## src/rtl/conv_x_stream_tx.sv

```systemverilog
// conv_x_stream_tx
//
// Transmit-side driver for the x input stream of the conv layers. It holds one
// vector of X signed words, written through a simple load port while idle. On
// start it streams the vector in address order over a valid/ready handshake,
// repeated for a programmable number of frames back-to-back. It runs one word
// per cycle when the consumer is always ready.
//
// Optional build macro: CONV_TX_STALL_INJECT_EN
//   When defined, a 16-bit Galois LFSR adds random bubbles before new words are
//   presented. Data order and count do not change. When undefined, no LFSR is
//   built.
//
// Ports:
//   clk      in   rising-edge clock
//   reset    in   asynchronous active-high reset
//   ld_en    in   buffer write strobe (ignored while busy)
//   ld_addr  in   buffer write address
//   ld_data  in   signed word to store
//   frames   in   frame count, sampled on start (0 is treated as 1)
//   start    in   one-cycle request to begin transmission
//   busy     out  high from accepted start until the last handshake
//   done     out  one-cycle pulse after the final handshake
//   x_data   out  signed stream word
//   x_valid  out  stream word valid
//   x_ready  in   downstream ready
module conv_x_stream_tx #(
   parameter int          X         = 32,
   parameter int          W         = 16,
   parameter int          FW        = 8,
   parameter logic [15:0] LFSR_SEED = 16'hACE1
) (
   input  logic                   clk,
   input  logic                   reset,
   input  logic                   ld_en,
   input  logic [$clog2(X)-1:0]   ld_addr,
   input  logic signed [W-1:0]    ld_data,
   input  logic [FW-1:0]          frames,
   input  logic                   start,
   output logic                   busy,
   output logic                   done,
   output logic signed [W-1:0]    x_data,
   output logic                   x_valid,
   input  logic                   x_ready
);

   localparam int AW = $clog2(X);

   typedef enum logic [1:0] {IDLE, PREFETCH, STREAM, LAST} state_t;

   logic signed [W-1:0] mem [X];

   state_t              state_q, state_d;
   logic                busy_q, busy_d;
   logic                done_q, done_d;
   logic [FW-1:0]       frames_q, frames_d;
   logic [AW-1:0]       word_q, word_d;
   logic [FW-1:0]       frame_q, frame_d;
   logic                rd_en;
   logic                rd_vld_q, rd_vld_d;
   logic signed [W-1:0] rd_data_q;
   logic                q0_vld_q, q0_vld_d;
   logic signed [W-1:0] x_data_q, x_data_d;
   logic                q1_vld_q, q1_vld_d;
   logic signed [W-1:0] q1_data_q, q1_data_d;
   logic                x_valid_q, x_valid_d;

   logic                pop;
   logic                keep;
   logic [1:0]          occ;
   logic                credit_ok;
   logic                bubble;
   logic                h0_vld, h1_vld;
   logic signed [W-1:0] h0_data, h1_data;

`ifdef CONV_TX_STALL_INJECT_EN
   // Galois LFSR, polynomial x^16+x^14+x^13+x^11+1 (right-shift form).
   logic [15:0] lfsr_q, lfsr_d;

   always_comb begin
      lfsr_d = lfsr_q;
      if (busy_q) begin
         lfsr_d = {1'b0, lfsr_q[15:1]} ^ (lfsr_q[0] ? 16'hB400 : 16'h0000);
      end
   end

   always_ff @(posedge clk or posedge reset) begin
      if (reset) begin
         lfsr_q <= LFSR_SEED;
      end else begin
         lfsr_q <= lfsr_d;
      end
   end

   assign bubble = lfsr_q[0];
`else
   // The seed only matters for stall injection; without it no bubble is ever added.
   assign bubble = 1'b0 && (LFSR_SEED != 16'h0000);
`endif

   assign pop = x_valid_q && x_ready;

   // The output word (q0) and the skid word (q1) form a two-entry queue. A new
   // read is issued only when, even if the consumer stalls next cycle, the read
   // data still fits into the queue.
   always_comb begin
      occ       = 2'(q0_vld_q) + 2'(q1_vld_q) + 2'(rd_vld_q);
      credit_ok = pop ? (occ != 2'd3) : (occ <= 2'd1);
   end

   // Control FSM and read address generation
   always_comb begin
      state_d  = state_q;
      busy_d   = busy_q;
      done_d   = 1'b0;
      frames_d = frames_q;
      word_d   = word_q;
      frame_d  = frame_q;
      rd_en    = 1'b0;

      case (state_q)
         IDLE: begin
            // A start that coincides with done is deliberately not accepted.
            if (start && !done_q) begin
               frames_d = (frames == '0) ? FW'(1) : frames;
               word_d   = '0;
               frame_d  = '0;
               busy_d   = 1'b1;
               state_d  = PREFETCH;
            end
         end
         PREFETCH: begin
            rd_en   = 1'b1;
            state_d = STREAM;
         end
         STREAM: begin
            rd_en = credit_ok;
         end
         LAST: begin
            if (pop && !q1_vld_q && !rd_vld_q) begin
               state_d = IDLE;
               busy_d  = 1'b0;
               done_d  = 1'b1;
            end
         end
         default: state_d = IDLE;
      endcase

      // The read of address 0 for the next frame follows the read of X-1
      // directly, so frame boundaries add no bubble.
      if (rd_en) begin
         if (word_q == AW'(X - 1)) begin
            word_d  = '0;
            frame_d = frame_q + FW'(1);
            if (frame_q == frames_q - FW'(1)) begin
               state_d = LAST;
            end
         end else begin
            word_d = word_q + AW'(1);
         end
      end
   end

   // Output queue: remove the head on a transfer, then append any arriving read
   always_comb begin
      keep    = x_valid_q && !pop;
      h0_vld  = q0_vld_q;
      h0_data = x_data_q;
      h1_vld  = q1_vld_q;
      h1_data = q1_data_q;
      if (pop) begin
         h0_vld  = q1_vld_q;
         h0_data = q1_data_q;
         h1_vld  = 1'b0;
      end
      if (rd_vld_q) begin
         if (!h0_vld) begin
            h0_vld  = 1'b1;
            h0_data = rd_data_q;
         end else begin
            h1_vld  = 1'b1;
            h1_data = rd_data_q;
         end
      end
      q0_vld_d  = h0_vld;
      q1_vld_d  = h1_vld;
      q1_data_d = h1_data;
      x_data_d  = h0_vld ? h0_data : x_data_q;
      // A word already shown stays shown; a bubble only delays a newly presented word.
      x_valid_d = h0_vld && (keep || !bubble);
      rd_vld_d  = rd_en;
   end

   always_ff @(posedge clk or posedge reset) begin
      if (reset) begin
         state_q   <= IDLE;
         busy_q    <= 1'b0;
         done_q    <= 1'b0;
         frames_q  <= '0;
         word_q    <= '0;
         frame_q   <= '0;
         rd_vld_q  <= 1'b0;
         q0_vld_q  <= 1'b0;
         x_data_q  <= '0;
         q1_vld_q  <= 1'b0;
         q1_data_q <= '0;
         x_valid_q <= 1'b0;
      end else begin
         state_q   <= state_d;
         busy_q    <= busy_d;
         done_q    <= done_d;
         frames_q  <= frames_d;
         word_q    <= word_d;
         frame_q   <= frame_d;
         rd_vld_q  <= rd_vld_d;
         q0_vld_q  <= q0_vld_d;
         x_data_q  <= x_data_d;
         q1_vld_q  <= q1_vld_d;
         q1_data_q <= q1_data_d;
         x_valid_q <= x_valid_d;
      end
   end

   // Vector buffer: no reset, so contents survive a reset.
   always_ff @(posedge clk) begin
      if (ld_en && !busy_q) begin
         mem[ld_addr] <= ld_data;
      end
      if (rd_en) begin
         rd_data_q <= mem[word_q];
      end
   end

   assign busy    = busy_q;
   assign done    = done_q;
   assign x_data  = x_data_q;
   assign x_valid = x_valid_q;

endmodule

```

## config.mk

```make
export PLATFORM = ihp-sg13g2
export DESIGN_NAME = conv_x_stream_tx
export DESIGN_NICKNAME = d
export VERILOG_FILES = /design/src/rtl/conv_x_stream_tx.sv
export SDC_FILE = /design/constraint.sdc
export NUM_CORES = 1
export LEC_CHECK = 0
export ABC_AREA = 1
export ABC_CLOCK_PERIOD_IN_PS = 3500
export BUFFER_PORTS_ARGS = -buffer_cell sg13g2_buf_4
export CORE_MARGIN = 35
export CORE_UTILIZATION = 50
export CTS_CLUSTER_SIZE = 8
export DETAILED_ROUTE_END_ITERATION = 8
export MAX_ROUTING_LAYER = Metal4
export PLACE_DENSITY = 0.77
export SETUP_SLACK_MARGIN = 0.4
export SYNTH_ARGS = -nofsm -noshare
export SYNTH_HDL_FRONTEND = slang
export SYNTH_SLANG_ARGS = --single-unit
```

## constraint.sdc

```tcl
create_clock -name clk -period 3.5 [get_ports clk]
set_input_delay 0.875 -clock clk [delete_from_list [all_inputs] [get_ports clk]]
set_output_delay 0.875 -clock clk [all_outputs]
set_load 0.02 [all_outputs]
```

Word-level counts from Yosys, hierarchy flattened
Memories as Yosys holds them, arrays and structs flattened. A register that Yosys moved wholly into a read port is not among the register bits.
Index checks and enable logic that the tools add are counted.
{ "totals": {"inputBits": 34, "out_inout_bits": 19, "n_memories": 1, "ramBits": 512, "ff_bits": 60, "wordCells": 76} }
{ "mem_list": {"columns": ["memory", "depth", "width", "rd", "rd_clocked_by_memory_dff", "write_ports", "line_no", "text"], "rows": [
  ["mem", 32, 16, 1, 1, 1, "51", "logic signed [W-1:0] mem [X];"]
]} }
{ "op_classes": {"reduce_logical": 18, "add_sub_neg": 5, "n_mux": 32, "magnitude_cmp": 1, "n_eq_ne": 8} }
{ "ops": {"columns": ["operator", "n"], "rows": [
  ["two-way mux 16 bit", 3],
  ["two-way mux 8 bit", 5],
  ["two-way mux 5 bit", 4],
  ["two-way mux 1 bit", 12],
  ["two-way mux 2 bit", 5],
  ["adder 8 x 1 -> 8 bit, second input constant", 1],
  ["equality test 8 bit", 1],
  ["zero test 8 bit", 1],
  ["subtractor 8 x 1 -> 8 bit, second input constant", 1],
  ["!= test 2 bit, second input constant", 3],
  ["one-hot mux 2 bit (3 select lines)", 1],
  ["AND reduction 2 bit", 3],
  ["nonzero test 2 bit", 3],
  ["adder 5 x 1 -> 5 bit, second input constant", 1],
  ["equality test 5 bit, second input constant", 1],
  ["logical AND 1 bit", 5],
  ["equality test 2 bit, second input constant", 2],
  ["zero test 1 bit", 4],
  ["one-hot mux 1 bit (2 select lines)", 2],
  ["AND reduction 3 bit", 1],
  ["adder 1 x 1 -> 2 bit", 1],
  ["adder 2 x 1 -> 2 bit", 1],
  ["equality test 2 x 1 -> 1 bit, second input constant", 1],
  ["less-or-equal comparator 2 x 1 -> 1 bit, second input constant", 1],
  ["zero test 2 bit", 1]
]} }

Logic depth before layout (Yosys ltp)
Gate-level depths: netlist of run 1.
{ "depth": {"depth_word": 8, "depth_mapped": 15, "depth_no_buf": 12} }

Worst setup path after synthesis of run 1
OpenSTA, ideal clock, no wires.
{ "synth_path": {"path_kind": "input -> register", "from": "in x_ready", "to": "reg x_data_q[0], in the netlist x_data[0]", "path_buffers": 3, "setup_ns": 0.118, "setup_slack_ns": 1.809, "path_stages": 12, "arrival_time_ns": 1.573, "cell_sequence": "nand2_1 nand2_1 nand2_1 buf_4 inv_4 nor2_1 nor2b_1 buf_2 buf_8 nand2_1 a21oi_1 nor2_1"} }
{ "synth_between": {"elab_chain_len": 4} }
{ "synth_lines": {"columns": ["element", "line_no", "text"], "rows": [
  ["start: declaration", "44", "input logic x_ready"],
  ["logical AND 1 bit *", "101", "assign pop = x_valid_q && x_ready;"],
  ["two-way mux 16 bit or two-way mux 1 bit (tied branches)", "171", "if (pop) begin"],
  ["two-way mux 16 bit", "177", "if (!h0_vld) begin"],
  ["two-way mux 16 bit", "176", "if (rd_vld_q) begin"],
  ["end signal: assignment", "217", "x_data_q <= x_data_d;"],
  ["end: declaration", "63", "logic signed [W-1:0] x_data_q, x_data_d;"]
]} }
Mark *: on every way between the ends. The rest lies on a longest branch, timed or not.
A chain may end at the register's enable or synchronous reset.

Worst setup path after layout of run 1
{ "layout_path": {"from": "in ld_en", "to": "mem mem[29][7]"} }
{ "layout_between": {"elab_chain_len": 3} }
{ "layout_lines": {"columns": ["element", "line_no", "text"], "rows": [
  ["start: declaration", "35", "input logic ld_en,"],
  ["logical AND 1 bit", "226", "if (ld_en && !busy_q) begin"],
  ["two-way mux 1 bit", "226", null],
  ["two-way mux 1 bit (not written as such)", "227", "mem[ld_addr] <= ld_data;"],
  ["end: declaration", "51", null]
]} }
No other way between the ends.

==> flow_summary.toml, run 1 <==
[logic_synthesis]
synth_common_cells = "nand2_1, o21ai_1, dfrbpq_1, nand3_1, a21oi_1"
mappedNetlistArea_um2 = 51000
synth_top_flop_cell = "dfrbpq_1"
synth_warnings = 1
yosysTopAreaCellShare = 0.565
ys_seq_area_frac = 0.565
yosysMostFrequentCell = "nand2_1"
ys_types = 30
ys_seq_elements = 588
yosys-top-cells-area = "dfrbpq_1, o21ai_1, nand2_1"
synth_top_area_cell = "dfrbpq_1"
synthCells = 3153
syn-mean-instance-area_um2 = 16.2

[worst_setup_path]
cp.arrival_ns = 2.94
crit_path_start_kind = "primary input"
critPathCaptureType = "flip-flop"
crit_fanout = 8
critPathKind = "primary input to flip-flop"
crit_required_ns = 3.70

[final_layout]
n_antenna_cell = 0
drive_above_1_share = 0.0431
final_area_um2 = 59400
final_nets = 3923
finalNonFillerCells = 3894
post-route-util = 0.593
syn_to_final_growth_pct = 16.5

[sta]
finalSetupViolCount = 0
rsz0062_at_grt = "false"
finalCriticalPeriod_ns = 2.75
timing.fmax_mhz = 364
tightest_slew_ns = 1.05
drv_fanout = 1
hold_viol = 0
fin_crit_sh = 0.785
relSlewSlack = 0.583
setup_ws_ns = 0.752
finalMaxSlewViolations = 0
holdWs_ns = 0.284
finalSetupTns_ns = 0
clock_skew_ns = 0.00450

[worst_hold_path]
worstHoldPathType = "flip-flop to flip-flop"

[status]
violations = "max-fanout violations"
status = "complete, but fails checks"

[clocking]
cts_max_level = 4
clock_sinks = 588
post_cts.repair.setup_buffers = 0
cts-root-buf = "buf_16"
clock_latency_ns = 0.33
cts_hold_buf = 0
cts_made_buffers = 91
cts-resized-gates = 0
cts_max_path_buffers = 3
cts_tree = "done"
cts.clk_slew.worst_paths_ns = 0.03

[detailed_routing]
ant_nets = 0
drt_first_pass_iters = 4
drc = 0
via_per_inst = 5.96
via_count = 23200
wl_per_cell_um = 27.5
wl_um = 107000
first_iter_violations = 1438

[floorplan]
start_util = 0.509
die_y_um = 389
die_x_um = 389
n_tap_cell = 0
io_pins = 53
die_area_um2 = 152000
core_um2 = 100000
num_rows = 83

[run]
drv_cap = 0

[pwr]
power.total_mw = 23.0
switching_share = 0.255
power.share.clock = 0.264
p_comb_frac = 0.209
pwr_density_cell_nw_per_um2 = 387
p_sw_mw = 5.87
p_seq_frac = 0.526
power.internal_mw = 17.1
ir_worst_vdd_v = 0.0125
leakagePower_nw = 2880

[grt]
grt_max_degree = 17
grt_use_total = 0.124
overflow = 0
grt_pass1_wl_um = 162000
antenna_found_initial = 0
grt_pass1_vias = 22600

[placement]
place_area_um2 = 55000
pre_cts_ws_ns = 0.527
gp_congestion = 0.615
port_buffers = 52
dp.cells = 3796
dp_hpwl_um = 80800
## placed cells by master, fill, tap and decap left out, drive strengths merged, types with 14 or more instances in the layout
cell type / synthesis / layout
nand2: 781 / 781
o21ai: 631 / 631
dfrbpq: 588 / 588
tiehi: 1 / 528
buf: 306 / 519
nand3: 195 / 195
a21oi: 156 / 156
inv: 141 / 142
nor2: 104 / 104
nand2b: 92 / 92
a22oi: 52 / 52
mux2: 27 / 27
nor3: 26 / 26
nand4: 15 / 15
nor2b: 14 / 14
## power groups by stage
stage	combinational (mW)	clock [mW]	sequential, mW
floorplan	3.39	0	11.9
global placement	4.59	0	12.1
detailed placement	4.70	0	12.1
CTS	4.76	6.08	12.1
global route	5.38	6.31	12.2
finish	4.81	6.07	12.1
## metal layers
| metal | wire [um] | vias up | track usage |
|---|---|---|---|
| Metal2 | 52300 | 10700 | 0.211 |
| Metal3 | 50000 | 692 | 0.152 |
| Metal4 | 4860 | 0 | 0.00139 |
| Metal1 | - | 11800 | - |
| Metal5 | 0 | - | - |
## flip-flops by register name, summed over array words and instances (netlist names), 2 cells and up
name,count
x_data,16
q1_data_q,16
mem,512
frames_q,8
frame_q,8
word_q,5
state_q,2
rd_data_q,16
## worst max-delay path, stage by stage
cell and delay (ns):
buf_4 0.07, inv_1 0.06, nor4_1 0.82, nand2_1 0.41, buf_1 0.21, buf_1 0.18, buf_1 0.18, o21ai_1 0.12
## path summary, 6_finish.rpt
path / start / endpoint / slack (ns) / cells past startpoint
min in group asynchronous: reset / state_q[1] / 1.01 / 3
max in group asynchronous: reset / q1_data_q[13] / 2.00 / 5
min: mem[27][4] / mem[27][4] / 0.28 / 2
min reg2reg: mem[27][4] / mem[27][4] / 0.28 / 2
max: ld_en / mem[29][7] / 0.75 / 8
max reg2reg: busy / mem[29][7] / 1.11 / 6
## final cells by class
cell class,count,area (um^2)
fill,5213,40800
inverter,141,778
clock inverter,1,10.9
clock buffer,97,4400
multi-input combinational,2117,18100
tie,528,3830
timing repair buffer,422,3460
sequential,588,28800
## cells by family (layout without fill, tap and decap cells)
kind of cell	Yosys count	after routing	share of synthesized area
other	1	528	0.000142
AO/OA/AOI/OAI	840	840	0.152
AND/OR/NAND/NOR	1242	1242	0.192
flip-flops	588	588	0.565
buffers and inverters	447	661	0.0794
multiplexers	27	27	0.00961
XOR/XNOR	8	8	0.00228
Power figures use the tool's default switching activity.
==> run 2, diff against run 1 <==
--- a/config.mk
+++ b/config.mk
@@ -5,15 +5,15 @@
 export SDC_FILE = /design/constraint.sdc
 export NUM_CORES = 1
 export LEC_CHECK = 0
-export ABC_AREA = 1
-export ABC_CLOCK_PERIOD_IN_PS = 3500
+export ABC_AREA = 0
+export ABC_CLOCK_PERIOD_IN_PS = 2400
 export BUFFER_PORTS_ARGS = -buffer_cell sg13g2_buf_4
 export CORE_MARGIN = 35
 export CORE_UTILIZATION = 50
 export CTS_CLUSTER_SIZE = 8
 export DETAILED_ROUTE_END_ITERATION = 8
 export MAX_ROUTING_LAYER = Metal4
-export PLACE_DENSITY = 0.77
+export PLACE_DENSITY = 0.8
 export SETUP_SLACK_MARGIN = 0.4
 export SYNTH_ARGS = -nofsm -noshare
 export SYNTH_HDL_FRONTEND = slang
==> constraint.sdc (replaced) <==
create_clock -name clk -period 2.4 [get_ports clk]
set_input_delay 0.6 -clock clk [delete_from_list [all_inputs] [get_ports clk]]
set_output_delay 0.6 -clock clk [all_outputs]
set_load 0.02 [all_outputs]
==> flow_summary.toml, run 2 <==
[grt]
grt_pass1_wl_um = 137000
antenna_found_initial = 0
grt_max_degree = 17
overflow = 0
grt_pass1_vias = 18100
grt_use_total = 0.108

[floorplan]
die_y_um = 385
start_util = 0.508
n_tap_cell = 0
die_area_um2 = 148000
io_pins = 53
core_um2 = 97500
num_rows = 82
die_x_um = 385

[sta]
clock_skew_ns = 0.00956
finalSetupTns_ns = 0
relSlewSlack = 0.812
drv_fanout = 1
rsz0062_at_grt = "false"
timing.fmax_mhz = 558
finalCriticalPeriod_ns = 1.79
hold_viol = 0
setup_ws_ns = 0.607
fin_crit_sh = 0.747
tightest_slew_ns = 0.472
finalMaxSlewViolations = 0
finalSetupViolCount = 0
holdWs_ns = 0.313

[clocking]
cts-root-buf = "buf_16"
cts_max_path_buffers = 3
clock_sinks = 588
cts-resized-gates = 0
post_cts.repair.setup_buffers = 0
cts_hold_buf = 0
cts_max_level = 4
cts.clk_slew.worst_paths_ns = 0.02
cts_made_buffers = 91
cts_tree = "done"
clock_latency_ns = 0.34

[status]
status = "complete, but fails checks"
violations = "max-fanout violations"

[logic_synthesis]
synth_common_cells = "dfrbpq_1, mux2_1, mux4_1, buf_1, buf_2"
ys_seq_area_frac = 0.581
yosysTopAreaCellShare = 0.581
mappedNetlistArea_um2 = 49500
ys_seq_elements = 588
yosys-top-cells-area = "dfrbpq_1, mux2_1, mux4_1"
ys_types = 36
yosysMostFrequentCell = "dfrbpq_1"
synth_warnings = 1
synthCells = 1902
synth_top_area_cell = "dfrbpq_1"
synth_top_flop_cell = "dfrbpq_1"
syn-mean-instance-area_um2 = 26.1

[worst_setup_path]
r2r_end = "rd_data_q[13]"
critPathCaptureType = "flip-flop"
critPathKind = "flip-flop to flip-flop"
crit_fanout = 8
crit_path_start_kind = "flip-flop"
crit_required_ns = 2.60
ff2ff_path_depth = 10
r2r_start = "word_q[0]"
ff2ff_setup_slack_ns = 0.61
cp.arrival_ns = 2.00

[placement]
port_buffers = 52
pre_cts_ws_ns = 0.383
gp_congestion = 0.606
dp_hpwl_um = 68100
dp.cells = 2532

[detailed_routing]
wl_um = 90000
first_iter_violations = 754
wl_per_cell_um = 34.2
ant_nets = 0
via_count = 16500
via_per_inst = 6.28
drc = 0
drt_first_pass_iters = 5

[final_layout]
final_nets = 2659
top_register = "mem"
largest_reg_flops = 512
final_common_cell = "dfrbpq_1"
n_antenna_cell = 0
syn_to_final_growth_pct = 18.6
drive_above_1_share = 0.0795
most-common-layout-cells = "dfrbpq_1, mux2_1, tiehi"
finalNonFillerCells = 2630

[pwr]
ir_worst_vdd_v = 0.00981
pwr_density_cell_nw_per_um2 = 566
power.total_mw = 33.3
leakagePower_nw = 2870

[worst_hold_path]
worstHoldPathType = "flip-flop to flip-flop"
min_to = "x_data[13]"
min_from = "x_data[13]"
hold_depth = 2

[run]
drv_cap = 0
-- run 2: changes by cell type after synthesis, moves of 13 or more --
| cell | previous run | this run |
|---|---|---|
| mux4_1 | 0 | 125 |
| a22oi_1 | 52 | 32 |
| nor2_1 | 102 | 75 |
| o21ai_1 | 631 | 40 |
| and2_1 | 0 | 13 |
| buf_2 | 111 | 98 |
| inv_1 | 137 | 18 |
| nand2_1 | 780 | 24 |
| buf_4 | 92 | 21 |
| nand3_1 | 195 | 25 |
| nand2b_1 | 91 | 37 |
| a21oi_1 | 155 | 37 |
| mux2_1 | 27 | 567 |
-- run 2: per-layer routing --
| metal | global-route usage | wire length (um) | vias up | part of all wire |
|---|---|---|---|---|
| Metal1 | - | - | 8416 | - |
| Metal2 | 0.189 | 47900 | 7831 | 0.53 |
| Metal3 | 0.128 | 40200 | 281 | 0.45 |
| Metal4 | 0.00198 | 1970 | 0 | 0.022 |
| Metal5 | - | 0 | - | 0 |
-- run 2: kinds of logic (layout without fill, tap and decap cells) --
group,Yosys count,count (layout),share of synthesized area
muxes,692,692,0.304
and+or+nand+nor,244,244,0.0428
AOI/OAI and AO/OA,127,127,0.0262
buffers and inverters,241,442,0.0431
other,1,528,0.000146
xor gates and xnor gates,9,9,0.00264
DFF,588,588,0.581
-- run 2: final cells by class --
class / count / area [um^2]
clock buffers: 97 / 4400
clock inverters: 1 / 10.9
fillers: 4382 / 38700
inverters: 20 / 112
multi-input cells: 1072 / 18600
flip-flops and latches: 588 / 28800
tie cells: 528 / 3830
repair buffers: 324 / 3020
-- run 2: worst max-delay path by stage --
stage | startpoint | to | slack (ns)
detailed placement | ld_addr[3] | mem[23][14] | 0.38
global placement | ld_en | mem[0][13] | 0.35
finish | word_q[0] | rd_data_q[13] | 0.61
global route | word_q[0] | rd_data_q[13] | 0.48
floorplan | reset | busy | 0.54
CTS | word_q[0] | rd_data_q[13] | 0.56
-- run 2: power by group --
group / internal (mW) / switching, mW / total [mW]
Sequential: 16.6 / 0.951 / 17.6
Clock: 5.87 / 2.91 / 8.78
Combinational: 4.01 / 2.92 / 6.93
-- run 2: critical path, stage by stage (launching register included) --
cell and delay, ns:
dfrbpq_1 0.35, buf_2 0.19, buf_8 0.12, buf_8 0.11
buf_1 0.20, mux4_1 0.16, nor2b_1 0.12, a21oi_1 0.07
o21ai_1 0.17, a22oi_1 0.11, o21ai_1 0.06
-- run 2: per-stage QoR --
step,util,instance area [um^2]
6_report,0.603,58800
5_1_grt,0.603,58800
4_1_cts,0.603,58800
3_5_place_dp,0.558,54400
3_3_place_gp,0.558,54400
2_1_floorplan,-,53400
==> run 3, diff against run 2 <==
--- a/config.mk
+++ b/config.mk
@@ -6,7 +6,7 @@
 export NUM_CORES = 1
 export LEC_CHECK = 0
 export ABC_AREA = 0
-export ABC_CLOCK_PERIOD_IN_PS = 2400
+export ABC_CLOCK_PERIOD_IN_PS = 1500
 export BUFFER_PORTS_ARGS = -buffer_cell sg13g2_buf_4
 export CORE_MARGIN = 35
 export CORE_UTILIZATION = 50
==> constraint.sdc (replaced) <==
create_clock -name clk -period 1.5 [get_ports clk]
set_input_delay 0.375 -clock clk [delete_from_list [all_inputs] [get_ports clk]]
set_output_delay 0.375 -clock clk [all_outputs]
set_load 0.02 [all_outputs]
==> flow_summary.toml, run 3 (synthesis results as in run 2) <==
[sta]
tightest_slew_ns = 0.312
hold_viol = 0
rsz0062_at_grt = "true"
clock_skew_ns = 0.0133
relSlewSlack = 0.876
finalCriticalPeriod_ns = 1.48
holdWs_ns = 0.222
timing.fmax_mhz = 677
fin_crit_sh = 0.985
finalSetupViolCount = 0
drv_fanout = 1
finalMaxSlewViolations = 0

[worst_setup_path]
crit_path_end = "rd_data_q[6]"
ff2ff_setup_slack_ns = 0.02
ff2ff_path_depth = 10
critPathCaptureType = "flip-flop"
r2r_start = "word_q[2]"
startpoint = "word_q[2]"
crit_path_start_kind = "flip-flop"
r2r_end = "rd_data_q[6]"
critPathKind = "flip-flop to flip-flop"
crit_required_ns = 1.71
cp.arrival_ns = 1.69
crit_fanout = 8

[detailed_routing]
wl_um = 107000
first_iter_violations = 1179
ant_nets = 0
via_count = 18400
via_per_inst = 6.43
drc = 0
wl_per_cell_um = 37.4
drt_first_pass_iters = 5

[grt]
grt_pass1_vias = 19100
grt_max_degree = 17
antenna_found_initial = 0
grt_use_total = 0.119
overflow = 0
grt_pass1_wl_um = 150000

[final_layout]
final_common_cell = "dfrbpq_1"
top_register = "mem"
drive_above_1_share = 0.197
most-common-layout-cells = "dfrbpq_1, mux2_1, tiehi"
syn_to_final_growth_pct = 33.5
largest_reg_flops = 512
n_antenna_cell = 0
finalNonFillerCells = 2867
post-route-util = 0.679
final_area_um2 = 66200
final_nets = 2896

[placement]
port_buffers = 52
gp_congestion = 0.596
dp.cells = 2611
place_area_um2 = 56700
dp_hpwl_um = 71000

[clocking]
cts_made_buffers = 91
clock_sinks = 588
cts-root-buf = "buf_16"
clock_latency_ns = 0.35
cts_tree = "done"
cts_hold_buf = 0
cts_max_level = 4
cts.clk_slew.worst_paths_ns = 0.02
cts_max_path_buffers = 3

[floorplan]
start_util = 0.508
die_x_um = 385
die_area_um2 = 148000
num_rows = 82
die_y_um = 385
core_um2 = 97500
io_pins = 53
n_tap_cell = 0

[status]
status = "complete, but fails checks"
violations = "max-fanout violations"

[worst_hold_path]
min_from = "x_ready"
worstHoldPathType = "primary input to flip-flop"

[pwr]
power.total_mw = 57.0
pwr_density_cell_nw_per_um2 = 862
ir_worst_vdd_v = 0.0120
leakagePower_nw = 2660

[run]
drv_cap = 0
[run 3: changes by cell type in the layout (fill, tap and decap cells not counted), moves of 9 or more]
cell,change
nor2_1,-31
nor2_2,+31
buf_8,+158
dfrbpq_2,+14
buf_2,+41
dfrbpq_1,-14
buf_1,-40
buf_4,+9
buf_16,+69
[run 3: area by class of cell]
cell class	count	area (um^2)
multi-input combinational	1072	18900
tie	528	3830
sequential	588	28800
inverter	20	132
fill	3706	31300
clock inverter	1	10.9
timing repair buffer	561	10100
clock buffer	97	4400
[run 3: what timing repair did]
item                                    in CTS  in global routing
setup buffers                              102                 56
endpoints found under the setup margin     557                585
gates cloned                                 0                  0
gates resized for setup                    271                168
hold endpoints to repair                     0                  0
pin swaps                                   60                 51
[run 3: report_power, final]
part	switching, mW	internal, mW	total [mW]
Sequential	1.65	26.6	28.3
Clock	4.77	9.39	14.2
Combinational	5.64	8.90	14.5
Total	12.1	44.9	57.0
[run 3: worst min path at each step]
| stage | end | cells after the start | slack (ns) |
|---|---|---|---|
| after floorplan | rd_data_q[13] | 2 | 0.29 |
| after global placement | x_data[1] | 2 | 0.30 |
| after detailed placement | x_data[0] | 2 | 0.30 |
| after CTS | q1_vld_q | 2 | 0.14 |
| after global routing | q1_vld_q | 2 | 0.16 |
| final | q1_vld_q | 2 | 0.22 |
[run 3: per-stage QoR]
step                worst slack [ns]  TNS (ns)
global route                 -0.0664    -0.184
floorplan                      0.270         0
detailed placement            -0.151    -0.655
CTS                           0.0712         0
global placement             -0.0564    -0.111
finish                        0.0226         0
[run 3: critical path: stages, from the launching register on]
cell and delay (ns):
dfrbpq_2 0.23, buf_16 0.11, buf_16 0.09, buf_8 0.08
mux2_1 0.17, nand2b_1 0.11, a21oi_2 0.07, a221oi_1 0.13
buf_2 0.12, nand3_1 0.15, nand3_1 0.08
[run 3: per-layer routing]
metal / wire (um) / GRT usage / part of all wire / vias up
Metal3: 45000 / 0.138 / 0.42 / 642
Metal2: 57400 / 0.214 / 0.54 / 8880
Metal4: 4780 / 0.00232 / 0.045 / 0
Metal1: - / - / - / 8922
Metal5: 0 / - / 0 / -
